### src/rtl/uart_mem_cmd_sequencer.sv
// UART byte-stream to memory transaction sequencer: parses 0x56/0x55 commands, drives
// a req/ack memory port and returns read data over UART. Optional inter-byte timeout: UART_MEM_TIMEOUT_EN.
module uart_mem_cmd_sequencer #(
    parameter logic [7:0] WRITE_CMD      = 8'h56,
    parameter logic [7:0] READ_CMD       = 8'h55,
    parameter int         TIMEOUT_CYCLES = 1000000
) (
    input  logic        clk50MHz,
    input  logic        rst,
    input  logic [7:0]  rx_data,
    input  logic        rx_valid,
    output logic [7:0]  tx_data,
    output logic        tx_start,
    input  logic        tx_busy,
    output logic        mem_req,
    output logic        mem_we,
    output logic [31:0] mem_addr,
    output logic [31:0] mem_wdata,
    input  logic [31:0] mem_rdata,
    input  logic        mem_ack,
    output logic        overrun,
    output logic [7:0]  debug_out
);

    typedef enum logic [3:0] {
        S_IDLE    = 4'd0,
        S_ADDR    = 4'd1,
        S_WDATA   = 4'd2,
        S_MEM_REQ = 4'd3,
        S_TX_LOAD = 4'd4,
        S_TX_WAIT = 4'd5
    } state_t;

    state_t      state;
    state_t      state_next;
    logic [1:0]  byte_cnt;
    logic [31:0] rd_buf;
    logic        wait_first;
    logic        timeout_hit;
    logic        abort_pulse;

    logic in_parse;
    logic accept_cmd;
    logic load_addr;
    logic load_wdata;
    logic mem_done;
    logic tx_launch;
    logic tx_next;
    logic drop_byte;

    // Handshakes: rx_valid is a one-cycle strobe with no back-pressure (bytes outside the
    // parse states are dropped and flagged); mem_req stays high with addr/wdata/we stable
    // until the one-cycle mem_ack; tx_start is a one-cycle strobe issued only when tx_busy is low.

    always_ff @(posedge clk50MHz) begin
        if (rst) state <= S_IDLE;
        else     state <= state_next;
    end

    always_comb begin
        state_next = state;
        case (state)
            S_IDLE:    if (accept_cmd) state_next = S_ADDR;
            S_ADDR: begin
                if (load_addr && byte_cnt == 2'd3) state_next = mem_we ? S_WDATA : S_MEM_REQ;
                else if (timeout_hit)              state_next = S_IDLE;
            end
            S_WDATA: begin
                if (load_wdata && byte_cnt == 2'd3) state_next = S_MEM_REQ;
                else if (timeout_hit)               state_next = S_IDLE;
            end
            S_MEM_REQ: if (mem_done)  state_next = mem_we ? S_IDLE : S_TX_LOAD;
            S_TX_LOAD: if (tx_launch) state_next = S_TX_WAIT;
            S_TX_WAIT: if (tx_next)   state_next = (byte_cnt == 2'd3) ? S_IDLE : S_TX_LOAD;
            default:   state_next = S_IDLE;
        endcase
    end

    always_comb begin
        in_parse   = (state == S_IDLE) || (state == S_ADDR) || (state == S_WDATA);
        accept_cmd = (state == S_IDLE) && rx_valid &&
                     ((rx_data == WRITE_CMD) || (rx_data == READ_CMD));
        load_addr  = (state == S_ADDR) && rx_valid;
        load_wdata = (state == S_WDATA) && rx_valid;
        mem_done   = (state == S_MEM_REQ) && mem_req && mem_ack;
        tx_launch  = (state == S_TX_LOAD) && !tx_busy;
        // The first TX_WAIT cycle is skipped so the UART has time to raise tx_busy.
        tx_next    = (state == S_TX_WAIT) && !wait_first && !tx_busy;
        drop_byte  = rx_valid && !in_parse;
    end

    always_ff @(posedge clk50MHz) begin
        if (rst) begin
            mem_req    <= 1'b0;
            mem_we     <= 1'b0;
            mem_addr   <= '0;
            mem_wdata  <= '0;
            tx_data    <= '0;
            tx_start   <= 1'b0;
            overrun    <= 1'b0;
            byte_cnt   <= '0;
            rd_buf     <= '0;
            wait_first <= 1'b0;
        end else begin
            tx_start <= 1'b0;
            mem_req  <= (state == S_MEM_REQ) && !mem_done;
            if (accept_cmd) begin
                mem_we   <= (rx_data == WRITE_CMD);
                byte_cnt <= 2'd0;
            end
            if (load_addr) begin
                mem_addr[{byte_cnt, 3'b000} +: 8] <= rx_data;
                byte_cnt <= byte_cnt + 2'd1;
            end
            if (load_wdata) begin
                mem_wdata[{byte_cnt, 3'b000} +: 8] <= rx_data;
                byte_cnt <= byte_cnt + 2'd1;
            end
            if (mem_done && !mem_we) begin
                rd_buf   <= mem_rdata;
                byte_cnt <= 2'd0;
            end
            if (state == S_TX_WAIT) wait_first <= 1'b0;
            if (tx_launch) begin
                tx_data    <= rd_buf[{byte_cnt, 3'b000} +: 8];
                tx_start   <= 1'b1;
                wait_first <= 1'b1;
            end
            if (tx_next && byte_cnt != 2'd3) byte_cnt <= byte_cnt + 2'd1;
            if (drop_byte) overrun <= 1'b1;
        end
    end

`ifdef UART_MEM_TIMEOUT_EN
    logic [31:0] to_cnt;

    // Counts idle cycles between bytes of a command; any accepted byte restarts it.
    always_ff @(posedge clk50MHz) begin
        if (rst) begin
            to_cnt      <= '0;
            abort_pulse <= 1'b0;
        end else begin
            abort_pulse <= timeout_hit;
            if (!((state == S_ADDR) || (state == S_WDATA)) || rx_valid) to_cnt <= '0;
            else                                                        to_cnt <= to_cnt + 32'd1;
        end
    end

    assign timeout_hit = ((state == S_ADDR) || (state == S_WDATA)) && !rx_valid &&
                         (to_cnt == 32'(TIMEOUT_CYCLES - 1));
`else
    logic [31:0] unused_timeout_cycles;

    assign unused_timeout_cycles = 32'(TIMEOUT_CYCLES);
    assign timeout_hit           = 1'b0;
    assign abort_pulse           = 1'b0;
`endif

    assign debug_out = {overrun, abort_pulse, byte_cnt, state};

endmodule

### config.mk
export PLATFORM = ihp-sg13g2
export DESIGN_NAME = uart_mem_cmd_sequencer
export DESIGN_NICKNAME = d
export VERILOG_FILES = /design/src/rtl/uart_mem_cmd_sequencer.sv
export SDC_FILE = /design/constraint.sdc
export NUM_CORES = 1
export LEC_CHECK = 0
export ABC_AREA = 1
export BUFFER_PORTS_ARGS = -buffer_cell sg13g2_buf_1
export CAP_MARGIN = 15
export CORE_UTILIZATION = 35
export DETAILED_ROUTE_END_ITERATION = 7
export GPL_TIMING_DRIVEN = 0
export SLEW_MARGIN = 30
export SYNTH_ARGS = -nofsm -noshare
export SYNTH_HDL_FRONTEND = slang
export SYNTH_SLANG_ARGS = --single-unit
### constraint.sdc
create_clock -name clk50MHz -period 0.94 [get_ports clk50MHz]
set_input_delay 0.282 -clock clk50MHz [delete_from_list [all_inputs] [get_ports clk50MHz]]
set_output_delay 0.282 -clock clk50MHz [all_outputs]
set_load 0.005 [all_outputs]
# Word level (Yosys, flattened, before mapping)
# Cells that the tools add are included.
# totals
reg_bits	115
input_bits	45
elab_cells	78
# classes
addsub	2
n_eq_ne	15
n_shift	3
mux	20
reduce_logical	27
# ops
operator	n
bitwise mux 32 bit	2
variable shift 8 x 7 -> 32 bit, first input constant	1
indexed part select 32 x 6 -> 8 bit	1
indexed part select 8 x 7 -> 32 bit	1
2-to-1 mux 4 bit	6
one-hot mux 4 bit (6 select lines)	1
== test 8 x 7 -> 1 bit, second input constant	2
logical AND 1 bit	15
!= test 2 bit, second input constant	7
2-to-1 mux 2 bit	5
== test 4 x 2 -> 1 bit, second input constant	2
== test 4 x 3 -> 1 bit, second input constant	2
negator 5 -> 7 bit	1
2-to-1 mux 3 bit	2
AND reduction 6 bit	1
zero test 1 bit	5
nonzero test 5 bit	1
== test 4 x 1 -> 1 bit, second input constant	1
zero test 4 bit	1
2-to-1 mux 1 bit	4
logical OR 1 bit	3
adder 2 x 1 -> 2 bit, second input constant	1
== test 2 bit, second input constant	1
nonzero test 2 bit	1

# Longest topological paths before layout
# Gate-level depths: netlist (run 1).
# logic_depth
depth_word	8
ltp_mapped	10

# Least setup slack after synthesis (run 1)
# Ideal clock, no wire load.
# synth_path
kind	input-to-reg
start	in rx_data[4]
end	reg state[0]
setup_ns	0.121
arrival_ns	0.886
required_time_ns	0.819
path_slack_ns	-0.067
cell_stages	9
n_path_buf	1
cell_sequence	buf_4 > nand2_1 > nor3_1 > a21oi_1 > nor2b_2 > nand2_2 > nand2_1 > nand2_1 > nor2b_1
# synth_between
elab_chain_cells	5
word_cells_on_any_way	6
# synth_lines
element	line_no	text
start: declaration	10	input logic [7:0] rx_data,
== test 8 x 7 -> 1 bit	82	((rx_data == WRITE_CMD) || (rx_data == READ_CMD));
logical OR 1 bit *	82	
logical AND 1 bit *	81	accept_cmd = (state == S_IDLE) && rx_valid &&
!= test 2 bit (no source line) *	--	
AND reduction 6 bit (no source line) *	--	
end signal: assignment	57	else state <= state_next;
end: declaration	34	state_t state;
# Mark *: on every way between the ends. The rest lies on a longest branch, timed or not.
# A chain may end at the register's enable or synchronous reset.

# Worst setup path after layout (run 1)
# layout_path
start	reg state[2]
end	reg state[1]
# layout_between
elab_chain_cells	5
word_cells_on_any_way	25
# layout_lines
element	line_no
== test 4 x 2 -> 1 bit, or another cell as far along	62, 84
logical AND 1 bit (on tied branches) (2 in series)	--
!= test 2 bit (no source line)	--
AND reduction 6 bit (no source line)	--
# Parallel ways exist; a longest one is shown, timed or not.

==> results of run 1 <==
-- flip-flops by register name (all words and copies together) (netlist names) --
register / cells
rd_buf: 32
wait_first: 1
mem_addr: 32
tx_data: 8
tx_start: 1
mem_we: 1
mem_req: 1
overrun: 1
state: 3
byte_cnt: 2
mem_wdata: 32
-- routing by layer --
metal   vias up  wire length [um]  global-route usage
Metal4        2               685             0.00322
Metal2     2343             14300               0.212
Metal1     2741                 -                   -
Metal5        -                14                   0
Metal3       97             10900               0.129
-- area by class of cell --
cell class / instances / area (um^2)
Inverter: 86 / 506
Clock buffer: 49 / 1500
Tie cell: 116 / 842
Clock inverter: 14 / 76.2
Fill cell: 1397 / 10700
Multi-Input combinational cell: 313 / 3220
Timing Repair Buffer: 265 / 3310
Buffer: 49 / 994
Sequential cell: 114 / 5670
-- through the flow --
| stage | utilization | power (uW) | setup TNS (ns) |
|---|---|---|---|
| 6_report | 0.601 | 16800 | -13.51 |
| 5_1_grt | 0.601 | 17400 | -23.68 |
| 4_1_cts | 0.563 | 16400 | -14.18 |
| 3_5_place_dp | 0.434 | 8700 | -39.47 |
| 3_3_place_gp | 0.425 | 8640 | -18.66 |
| 2_1_floorplan | - | 8140 | -0.247 |
-- cell families after synthesis --
group | share of synthesized area
AOI/OAI and AO/OA | 0.225
buffers and inverters | 0.118
DFF | 0.582
and+or+nand+nor | 0.0719
other | 0.00151
xor gates and xnor gates | 0.00151
-- layout by cell type (no fill, tap or decap) --
cell | netlist | final
buf_1 | 13 | 145
tiehi | 1 | 114
o21ai_1 | 107 | 107
inv_1 | 81 | 93
buf_2 | 12 | 85
buf_8 | 4 | 84
dfrbpq_1 | 114 | 68
a21oi_1 | 109 | 64
a21oi_2 | 2 | 47
dfrbpq_2 | 0 | 46
buf_16 | 1 | 42
a22oi_1 | 16 | 16
nand2_1 | 21 | 12
nand2_2 | 3 | 12
nand3_1 | 10 | 10
nor3_2 | 3 | 8
nor2_2 | 2 | 8
and2_1 | 8 | 8
buf_4 | 21 | 7
nor2b_2 | 1 | 5
nor2_1 | 11 | 5
inv_2 | 4 | 4
nor2b_1 | 8 | 4
inv_8 | 0 | 2
nor3_1 | 7 | 2
tielo | 1 | 2
nand2b_2 | 0 | 1
inv_4 | 1 | 1
xnor2_1 | 1 | 1
nand3b_1 | 1 | 1
nor4_1 | 1 | 1
nand2b_1 | 2 | 1
-- power by group through the flow --
stage               combinational, uW  clock, uW  sequential (uW)
floorplan                         903          0             7240
global placement                 1370          0             7270
detailed placement               1430          0             7270
CTS                              2010       7130             7230
global route                     2660       7430             7270
finish                           2460       7090             7250
-- critical path, cell delays in order, from the launching register on --
cell and delay (ns):
dfrbpq_2 0.20, buf_16 0.08, buf_8 0.07, inv_8 0.03, nor3_2 0.03, buf_2 0.08, nand2_2 0.03, nand2_2 0.05
nor3_2 0.16, buf_2 0.13, nand3_1 0.08, nand2_1 0.06, nor2b_1 0.04
-- path summary, 6_finish.rpt --
path              endpoint  slack, ns  cells past startpoint           from
max               state[1]      -0.22                     12       state[2]
max reg2reg       state[1]      -0.22                     12       state[2]
min reg2reg  mem_wdata[28]       0.29                      2  mem_wdata[28]
min            mem_addr[3]       0.10                      3     rx_data[3]
-- timing repair --
action / 4_1_cts / 5_1_grt
hold endpoints to repair: 0 / 0
gates cloned: 0 / 0
setup endpoints to repair: 157 / 192
hold buffers: 0 / 0
gates resized for setup: 226 / 119
setup buffers: 77 / 48
pin swaps: 26 / 29
==> flow_summary.rst, run 1 <==
.. list-table::
   :header-rows: 1

   * - Metric
     - Value
   * - Placed inst area
     - 11,600 um^2
   * - Die width
     - 201 um
   * - Clock tree from TritonCTS
     - done
   * - Number of placed instances, taps included
     - 829
   * - Die height
     - 201 um
   * - Switching fraction of total power
     - 0.197
   * - Arrival @ worst endpoint
     - 1.41 ns
   * - Maximum number of pins on one net before global-route repair
     - 17
   * - Total Routed Length
     - 25,900 um
   * - DP Worst Slack
     - -0.638 ns
   * - # diodes
     - 0
   * - Initial antenna violation count
     - 0
   * - Run status
     - finished, violations left
   * - Power density of the placed cells
     - 1040 nW/um^2
   * - Leading cell type by number of instances after synthesis
     - dfrbpq_1
   * - Kind of path behind the tightest hold check
     - input pin to register
   * - Number of failing hold endpoints at the final stage
     - 0
   * - Effective utilization at floorplan
     - 0.357
   * - Mean routed wirelength per cell
     - 25.8 um
   * - Insertion delay of the later-clocked pin in the worst-skew pair
     - 0.37 ns
   * - Worst-case headroom to the max-slew limit
     - 0.902
   * - Hold Worst Slack
     - 0.101 ns
   * - Antenna viol nets, final
     - 0
   * - Net switching power of the design
     - 3310 uW
   * - Post-Synthesis Cell Area
     - 9590 um^2
   * - Min Tclk post-route
     - 1.16 ns
   * - CP Data Required Time
     - 1.20 ns
   * - Max-slew violation count
     - 0
   * - Average size of a mapped cell
     - 17.0 um^2
   * - Leakage power of the design
     - 0.825 uW
   * - Clock buffer count from CTS
     - 49
   * - CTS root buffer
     - buf_8
   * - Sequential group share of total power
     - 0.432
   * - Syn. warnings
     - 1
   * - Wire length of the first global-routing pass
     - 37,700 um
   * - Gr ovfl total
     - 0
   * - Fmax
     - 866 MHz
   * - Violation count after the first detailed-routing iteration
     - 285
   * - Relative contribution of combinational cells to total power
     - 0.146
   * - Final non-filler cell area
     - 16,100 um^2
   * - Top-level port count
     - 129
   * - Distinct cell type count of the synthesized netlist
     - 29
   * - Cell-internal power
     - 13,500 uW
   * - Tap cell instance count
     - 0
   * - Fraction of final layout cells sized beyond drive strength 1
     - 0.350
   * - Final routed DRC violation total
     - 0
   * - Finished Layout Cells
     - 1,006
   * - Final setup skew
     - 0.0115 ns
   * - Highest fanout seen on the critical path
     - 5
   * - Half-perimeter wire length of the detailed placement result
     - 17,400 um
   * - Router iterations before antenna repair
     - 4
   * - Final worst slack
     - -0.215 ns
   * - Total routing resource utilization after global routing
     - 0.0840
   * - Drt via density
     - 5.15
   * - Count of maximum capacitance violations
     - 0
   * - RSZ-0062 raised after global routing
     - true
   * - Setup Viol. Count Final
     - 115
   * - WS Path Type
     - register to register
   * - Vias in the first global route
     - 5,313
   * - Register bit total from synthesis
     - 114
   * - Post-Syn Instances
     - 566
   * - Final Net Count
     - 1,039
   * - # clock sinks
     - 114
   * - Part of the Yosys area used for sequential elements
     - 0.582
   * - Area share of the largest cell type after synthesis
     - 0.582
   * - Slew at the pin closest to its max-slew limit
     - 0.245 ns
   * - Clock Path Buffers
     - 3
   * - Area enclosed by the die boundary
     - 40,200 um^2
   * - Worst ir drop on vdd
     - 15,400 uV
   * - Relative area change from synthesis to final layout
     - 68.1%
   * - Clk pwr share
     - 0.422
   * - Worst setup SP type
     - register
   * - H-tree lvl count
     - 5
   * - Port Buf Inserts
     - 117
   * - Dominant synthesized flop cell
     - dfrbpq_1
   * - Cell types with the highest counts after synthesis
     - dfrbpq_1, a21oi_1, o21ai_1, inv_1
   * - Cell types occupying the most area after synthesis
     - dfrbpq_1, a21oi_1, o21ai_1
   * - Final estimated routing congestion in global placement
     - 0.515
   * - Endpoint kind of the worst setup timing path
     - register
   * - Clock transition at the registers of the reported paths
     - 0.03 ns
   * - Final cycle utilization of the critical path
     - 1.23
   * - Number of max-fanout violations in the final report
     - 1
   * - Via Count
     - 5,183
   * - Number of placement rows
     - 43
   * - Std-Cell Core Area
     - 26,800 um^2
   * - Cell taking the most area after synthesis
     - dfrbpq_1
   * - Violations in the final reports
     - fanout limit, setup timing
(Power assumes the default switching activity.)
==> inputs of run 2 (changes only) <==
- clock period: 0.94 -> 1 ns (I/O delays scaled with it)
==> flow_summary.rst, run 2 (synthesized netlist as in run 1, its figures left out) <==
.. list-table::
   :header-rows: 1

   * - Metric
     - Value
   * - Hold-critical path depth
     - 3
   * - Most used cell along the critical path
     - buf_8
   * - Die width
     - 201 um
   * - Fmax
     - 881 MHz
   * - Std-Cell Core Area
     - 26,800 um^2
   * - Most common cell after layout, fill and taps aside
     - buf_1
   * - Max-slew violation count
     - 0
   * - Placed inst area
     - 11,600 um^2
   * - Setup Viol. Count Final
     - 101
   * - Cell-internal power
     - 12,400 uW
   * - CTS root buffer
     - buf_8
   * - Slew at the pin closest to its max-slew limit
     - 0.253 ns
   * - Worst-case headroom to the max-slew limit
     - 0.899
   * - Clock tree from TritonCTS
     - done
   * - Sequential group share of total power
     - 0.442
   * - Total routing resource utilization after global routing
     - 0.0787
   * - Switching fraction of total power
     - 0.192
   * - Critical path, cell by cell
     - buf_8, buf_1, nand2_2, inv_2, nand3_1, buf_2, buf_8, buf_16, o21ai_1, a21oi_1
   * - Worst Reg-to-Reg Cells
     - 10
   * - Clk pwr share
     - 0.432
   * - H-tree lvl count
     - 5
   * - Clock buffer count from CTS
     - 49
   * - Vias in the first global route
     - 5,088
   * - Insertion delay of the later-clocked pin in the worst-skew pair
     - 0.37 ns
   * - Commonest cells after routing, fill and taps aside
     - buf_1, tiehi, o21ai_1
   * - Final estimated routing congestion in global placement
     - 0.515
   * - Kind of path behind the tightest hold check
     - input pin to register
   * - Worst setup SP type
     - register
   * - Area enclosed by the die boundary
     - 40,200 um^2
   * - CP Data Required Time
     - 1.25 ns
   * - Drt via density
     - 5.23
   * - Antenna viol nets, final
     - 0
   * - Hold Worst Slack
     - 0.116 ns
   * - Clock Path Buffers
     - 3
   * - RSZ-0062 raised after global routing
     - true
   * - # diodes
     - 0
   * - Number of placed instances, taps included
     - 829
   * - Effective utilization at floorplan
     - 0.357
   * - Final cycle utilization of the critical path
     - 1.14
   * - Worst ir drop on vdd
     - 15,300 uV
   * - Port Buf Inserts
     - 117
   * - Highest fanout seen on the critical path
     - 8
   * - Total negative slack for setup checks
     - -6.99 ns
   * - Endpoint kind of the worst setup timing path
     - register
   * - Run status
     - finished, violations left
   * - Cell family with most CP delay
     - buffers and inverters
   * - Wire length of the first global-routing pass
     - 35,100 um
   * - Total Routed Length
     - 23,900 um
   * - WS Path Type
     - register to register
   * - Final routed DRC violation total
     - 0
   * - Initial antenna violation count
     - 0
   * - Violations in the final reports
     - fanout limit, setup timing
   * - Number of failing hold endpoints at the final stage
     - 0
   * - Relative area change from synthesis to final layout
     - 58.2%
   * - Router iterations before antenna repair
     - 4
   * - Number of max-fanout violations in the final report
     - 1
   * - End point of the most critical hold path
     - mem_addr[3]
   * - Net switching power of the design
     - 2960 uW
   * - Maximum number of pins on one net before global-route repair
     - 17
   * - CTS Hold Buffers Added
     - 0
   * - Count of maximum capacitance violations
     - 0
   * - Violation count after the first detailed-routing iteration
     - 251
   * - Internal reg-to-reg setup slack
     - -0.14 ns
   * - Number of placement rows
     - 43
   * - Fraction of final layout cells sized beyond drive strength 1
     - 0.257
   * - Relative contribution of combinational cells to total power
     - 0.126
   * - Arrival @ worst endpoint
     - 1.38 ns
   * - Final worst slack
     - -0.135 ns
   * - Clock transition at the registers of the reported paths
     - 0.02 ns
   * - Endpoint of the worst register-to-register path
     - mem_wdata[22]
   * - Tap cell instance count
     - 0
   * - Hold path start
     - rx_data[3]
   * - Slowest library cell on the worst path
     - dfrbpq_2
   * - Via Count
     - 4,957
   * - Buffers & Inverters on Critical Path
     - 6
   * - Mean routed wirelength per cell
     - 25.2 um
   * - Final setup skew
     - 0.00476 ns
   * - Die height
     - 201 um
   * - # clock sinks
     - 114
   * - Maximum cell stage delay along the critical path
     - 0.20 ns
   * - Min Tclk post-route
     - 1.14 ns
   * - Final Net Count
     - 981
   * - Regs by FF count
     - mem_addr (32), mem_wdata (32), rd_buf (32)
   * - Leakage power of the design
     - 0.867 uW
   * - Half-perimeter wire length of the detailed placement result
     - 17,000 um
   * - Finished Layout Cells
     - 948
   * - Gr ovfl total
     - 0
   * - Total power of the final layout
     - 15,400 uW
   * - Power density of the placed cells
     - 1010 nW/um^2
   * - Final non-filler cell area
     - 15,200 um^2
   * - RR Startpoint
     - state[1]
   * - Top-level port count
     - 129
==> run 2: changes by cell type in the layout (fill, tap and decap cells not counted), sizes merged <==
| cell | before | now |
|---|---|---|
| buf | 363 | 305 |
==> run 2: final cells by class <==
| cell class | count | area [um^2] |
|---|---|---|
| Buffer | 50 | 965 |
| Sequential cell | 114 | 5620 |
| Inverter | 86 | 512 |
| Tie cell | 116 | 842 |
| Clock buffer | 49 | 1500 |
| Timing Repair Buffer | 206 | 2620 |
| Clock inverter | 14 | 76.2 |
| Multi-Input combinational cell | 313 | 3040 |
| Fill cell | 1428 | 11700 |
==> run 2: timing repair <==
item	in CTS	in global routing
endpoints found under the setup margin	114	143
setup buffers	43	16
resized for setup	155	84
pin swaps	21	21
==> run 2: worst max-delay path by stage <==
stage               startpoint            end  cells past startpoint
CTS                   state[0]     rd_buf[23]                      9
floorplan             state[2]   mem_addr[29]                      7
global route          state[1]    mem_addr[6]                      9
detailed placement         rst      rd_buf[6]                      8
global placement           rst      rd_buf[6]                      6
finish                state[1]  mem_wdata[22]                     10
==> run 2: worst min-delay path: cells and delay by family <==
family | cells | cell delay (ns)
buf+inv | 2 | 0.09
compound gates | 1 | 0.05
==> run 2: stage by stage <==
| step | setup WS, ns | utilization |
|---|---|---|
| 2_1_floorplan | 0.00245 | - |
| 3_3_place_gp | -0.332 | 0.424 |
| 3_5_place_dp | -0.647 | 0.432 |
| 4_1_cts | -0.149 | 0.546 |
| 5_1_grt | -0.209 | 0.566 |
| 6_report | -0.135 | 0.566 |
==> run 2: power by group through the flow <==
stage               sequential [uW]  combinational, uW  clock (uW)
floorplan                      6790                836           0
global placement               6810               1260           0
detailed placement             6820               1300           0
CTS                            6780               1780        6680
global route                   6820               2130        6940
finish                         6790               1940        6640
==> run 2: per-layer routing <==
metal | part of all wire | track usage | vias to the layer above | wire length (um)
Metal2 | 0.53 | 0.197 | 2235 | 12600
Metal5 | 0 | 0 | - | 0
Metal4 | 0.036 | 0.000333 | 0 | 864
Metal3 | 0.44 | 0.125 | 97 | 10500
Metal1 | - | - | 2625 | -
==> inputs of run 3 (changes only) <==
- ABC_AREA: 1 -> unset
==> flow_summary.rst, run 3 <==
.. list-table::
   :header-rows: 1

   * - Metric
     - Value
   * - Drt via density
     - 5.30
   * - Insertion delay of the later-clocked pin in the worst-skew pair
     - 0.37 ns
   * - Internal reg-to-reg setup slack
     - -0.23 ns
   * - Clock transition at the registers of the reported paths
     - 0.02 ns
   * - End point of the most critical hold path
     - rd_buf[10]
   * - Maximum number of pins on one net before global-route repair
     - 17
   * - Clk pwr share
     - 0.461
   * - Endpoint kind of the worst setup timing path
     - register
   * - Number of placement rows
     - 43
   * - CTS Hold Buffers Added
     - 0
   * - Wire length of the first global-routing pass
     - 39,600 um
   * - Kind of path behind the tightest hold check
     - input pin to register
   * - Total negative slack for setup checks
     - -13.33 ns
   * - Initial antenna violation count
     - 0
   * - Leading cell type by number of instances after synthesis
     - nand2_1
   * - Std-Cell Core Area
     - 27,200 um^2
   * - Number of max-fanout violations in the final report
     - 1
   * - Buffers & Inverters on Critical Path
     - 4
   * - Net switching power of the design
     - 2610 uW
   * - Half-perimeter wire length of the detailed placement result
     - 18,200 um
   * - Fraction of final layout cells sized beyond drive strength 1
     - 0.432
   * - Final estimated routing congestion in global placement
     - 0.516
   * - Regs by FF count
     - mem_addr (32), mem_wdata (32), rd_buf (32)
   * - Slowest library cell on the worst path
     - dfrbpq_2
   * - Part of the Yosys area used for sequential elements
     - 0.569
   * - Syn. warnings
     - 1
   * - RR Startpoint
     - state[1]
   * - Power density of the placed cells
     - 905 nW/um^2
   * - Run status
     - finished, violations left
   * - H-tree lvl count
     - 5
   * - Slew at the pin closest to its max-slew limit
     - 0.328 ns
   * - Most common cell after layout, fill and taps aside
     - buf_1
   * - Cell taking the most area after synthesis
     - dfrbpq_1
   * - Number of placed instances, taps included
     - 832
   * - # clock sinks
     - 114
   * - Fmax
     - 812 MHz
   * - Arrival @ worst endpoint
     - 1.47 ns
   * - WS Path Type
     - register to register
   * - Highest fanout seen on the critical path
     - 5
   * - Distinct cell type count of the synthesized netlist
     - 34
   * - Top-level port count
     - 129
   * - Final Net Count
     - 987
   * - Share of the core filled with cells
     - 0.590
   * - DP Worst Slack
     - -0.725 ns
   * - Relative contribution of combinational cells to total power
     - 0.101
   * - Sequential group share of total power
     - 0.438
   * - Post-Syn Instances
     - 562
   * - Die height
     - 202 um
   * - Count of maximum capacitance violations
     - 0
   * - Violations in the final reports
     - fanout limit, setup timing
   * - Via Count
     - 5,060
   * - Violation count after the first detailed-routing iteration
     - 252
   * - RSZ-0062 raised after global routing
     - true
   * - Cell types occupying the most area after synthesis
     - dfrbpq_1, nand2_1, a21oi_1
   * - Gr ovfl total
     - 0
   * - Finished Layout Cells
     - 955
   * - Router iterations before antenna repair
     - 4
   * - Setup Viol. Count Final
     - 112
   * - Total routing resource utilization after global routing
     - 0.0862
   * - Hold path start
     - mem_rdata[10]
   * - Critical path, cell by cell
     - buf_8, buf_16, buf_16, nand2b_2, buf_2, nor4_2, a22oi_1, a21o_1, a21oi_1
   * - Final cycle utilization of the critical path
     - 1.23
   * - Die width
     - 202 um
   * - Port Buf Inserts
     - 117
   * - Flip-flop and latch area
     - 5620 um^2
   * - Cell-internal power
     - 11,900 uW
   * - Dominant synthesized flop cell
     - dfrbpq_1
   * - Worst ir drop on vdd
     - 15,000 uV
   * - Tap cell instance count
     - 0
   * - Post-Synthesis Cell Area
     - 9810 um^2
   * - Worst Reg-to-Reg Cells
     - 9
   * - Worst-case headroom to the max-slew limit
     - 0.869
   * - # diodes
     - 0
   * - Number of failing hold endpoints at the final stage
     - 0
   * - CTS root buffer
     - buf_8
   * - Min Tclk post-route
     - 1.23 ns
   * - Endpoint of the worst register-to-register path
     - byte_cnt[1]
   * - Commonest cells after routing, fill and taps aside
     - buf_1, nand2_2, tiehi
   * - Clock buffer count from CTS
     - 49
   * - Switching fraction of total power
     - 0.180
   * - Total Routed Length
     - 27,300 um
   * - Hold Worst Slack
     - 0.101 ns
   * - Final routed DRC violation total
     - 0
   * - Hold-critical path depth
     - 3
   * - Area enclosed by the die boundary
     - 41,000 um^2
   * - Relative area change from synthesis to final layout
     - 63.2%
   * - Fill cells
     - 1,417
   * - Final setup skew
     - 0.00443 ns
   * - Vias in the first global route
     - 5,314
   * - Mean routed wirelength per cell
     - 28.6 um
   * - Average size of a mapped cell
     - 17.5 um^2
   * - Max-slew violation count
     - 0
   * - Register bit total from synthesis
     - 114
   * - Area share of the largest cell type after synthesis
     - 0.569
   * - Final worst slack
     - -0.232 ns
   * - Effective utilization at floorplan
     - 0.361
   * - CP Data Required Time
     - 1.23 ns
   * - Cell family with most CP delay
     - compound AO/OA/AOI/OAI gates
   * - Antenna viol nets, final
     - 0
   * - Cell types with the highest counts after synthesis
     - nand2_1, dfrbpq_1, a21oi_1, buf_1, o21ai_1
   * - Clock Path Buffers
     - 3
   * - Multi-input gate area
     - 4540 um^2
   * - Leakage power of the design
     - 0.832 uW
   * - Clock tree from TritonCTS
     - done
   * - Worst setup SP type
     - register
   * - Most used cell along the critical path
     - buf_16
   * - Maximum cell stage delay along the critical path
     - 0.18 ns
## run 3: worst reg2reg max path: stages (launching register included)
cell	delay [ns]
dfrbpq_2	0.18
buf_8	0.08
buf_16	0.07
buf_16	0.07
nand2b_2	0.12
buf_2	0.09
nor4_2	0.13
a22oi_1	0.15
a21o_1	0.15
a21oi_1	0.06
## run 3: how the worst max path moves through the flow
stage          cells past startpoint  startpoint          end  slack [ns]
2_1_floorplan                      7    rx_valid  mem_addr[0]       -0.08
3_3_place_gp                       8    rx_valid  mem_addr[0]       -0.36
3_5_place_dp                      10    rx_valid  mem_addr[4]       -0.72
4_1_cts                           11    state[1]  mem_addr[4]       -0.26
5_1_grt                            9    state[1]  byte_cnt[1]       -0.29
6_report                           9    state[1]  byte_cnt[1]       -0.23
## run 3: power groups by stage
stage	clock, uW	combinational (uW)	sequential [uW]
6_report	6680	1470	6350
5_1_grt	6980	1550	6350
4_1_cts	6710	1270	6340
3_5_place_dp	0	918	6390
3_3_place_gp	0	854	6390
2_1_floorplan	0	612	6390
## run 3: layer usage
layer | wire (um) | vias to the layer above | global-route usage
Metal5 | 0 | - | 0
Metal4 | 882 | 0 | 0.000432
Metal3 | 11300 | 106 | 0.128
Metal2 | 15200 | 2312 | 0.228
Metal1 | - | 2642 | -
## run 3: layout make-up
class | count | share of cell area
inverters | 5 | 0.00170
flip-flops and latches | 114 | 0.351
repair buffers | 223 | 0.162
plain buffers | 43 | 0.0491
multi-input cells | 390 | 0.284
tie cells | 116 | 0.0526
clock inverters | 14 | 0.00476
clock buffers | 50 | 0.0944
## run 3: cells by family (layout without fill, tap and decap cells)
family / Yosys count / count (layout) / synth area share
XOR/XNOR: 1 / 1 / 0.00148
buffers and inverters: 56 / 335 / 0.0620
other: 2 / 116 / 0.00148
multiplexers: 15 / 15 / 0.0440
flip-flops: 114 / 114 / 0.569
AND/OR/NAND/NOR: 239 / 239 / 0.195
AO/OA/AOI/OAI: 135 / 135 / 0.126
## run 3: stage by stage
stage	power, uW	instance area, um^2
6_report	14500	16000
5_1_grt	14900	16000
4_1_cts	14300	15200
3_5_place_dp	7310	11800
3_3_place_gp	7240	11500
2_1_floorplan	7000	10700
## run 3: timing repair
| action | CTS | global route |
|---|---|---|
| gates cloned | 0 | 0 |
| gates resized for setup | 239 | 159 |
| setup endpoints to repair | 114 | 135 |
| setup buffers | 58 | 18 |
| pin swaps | 114 | 81 |
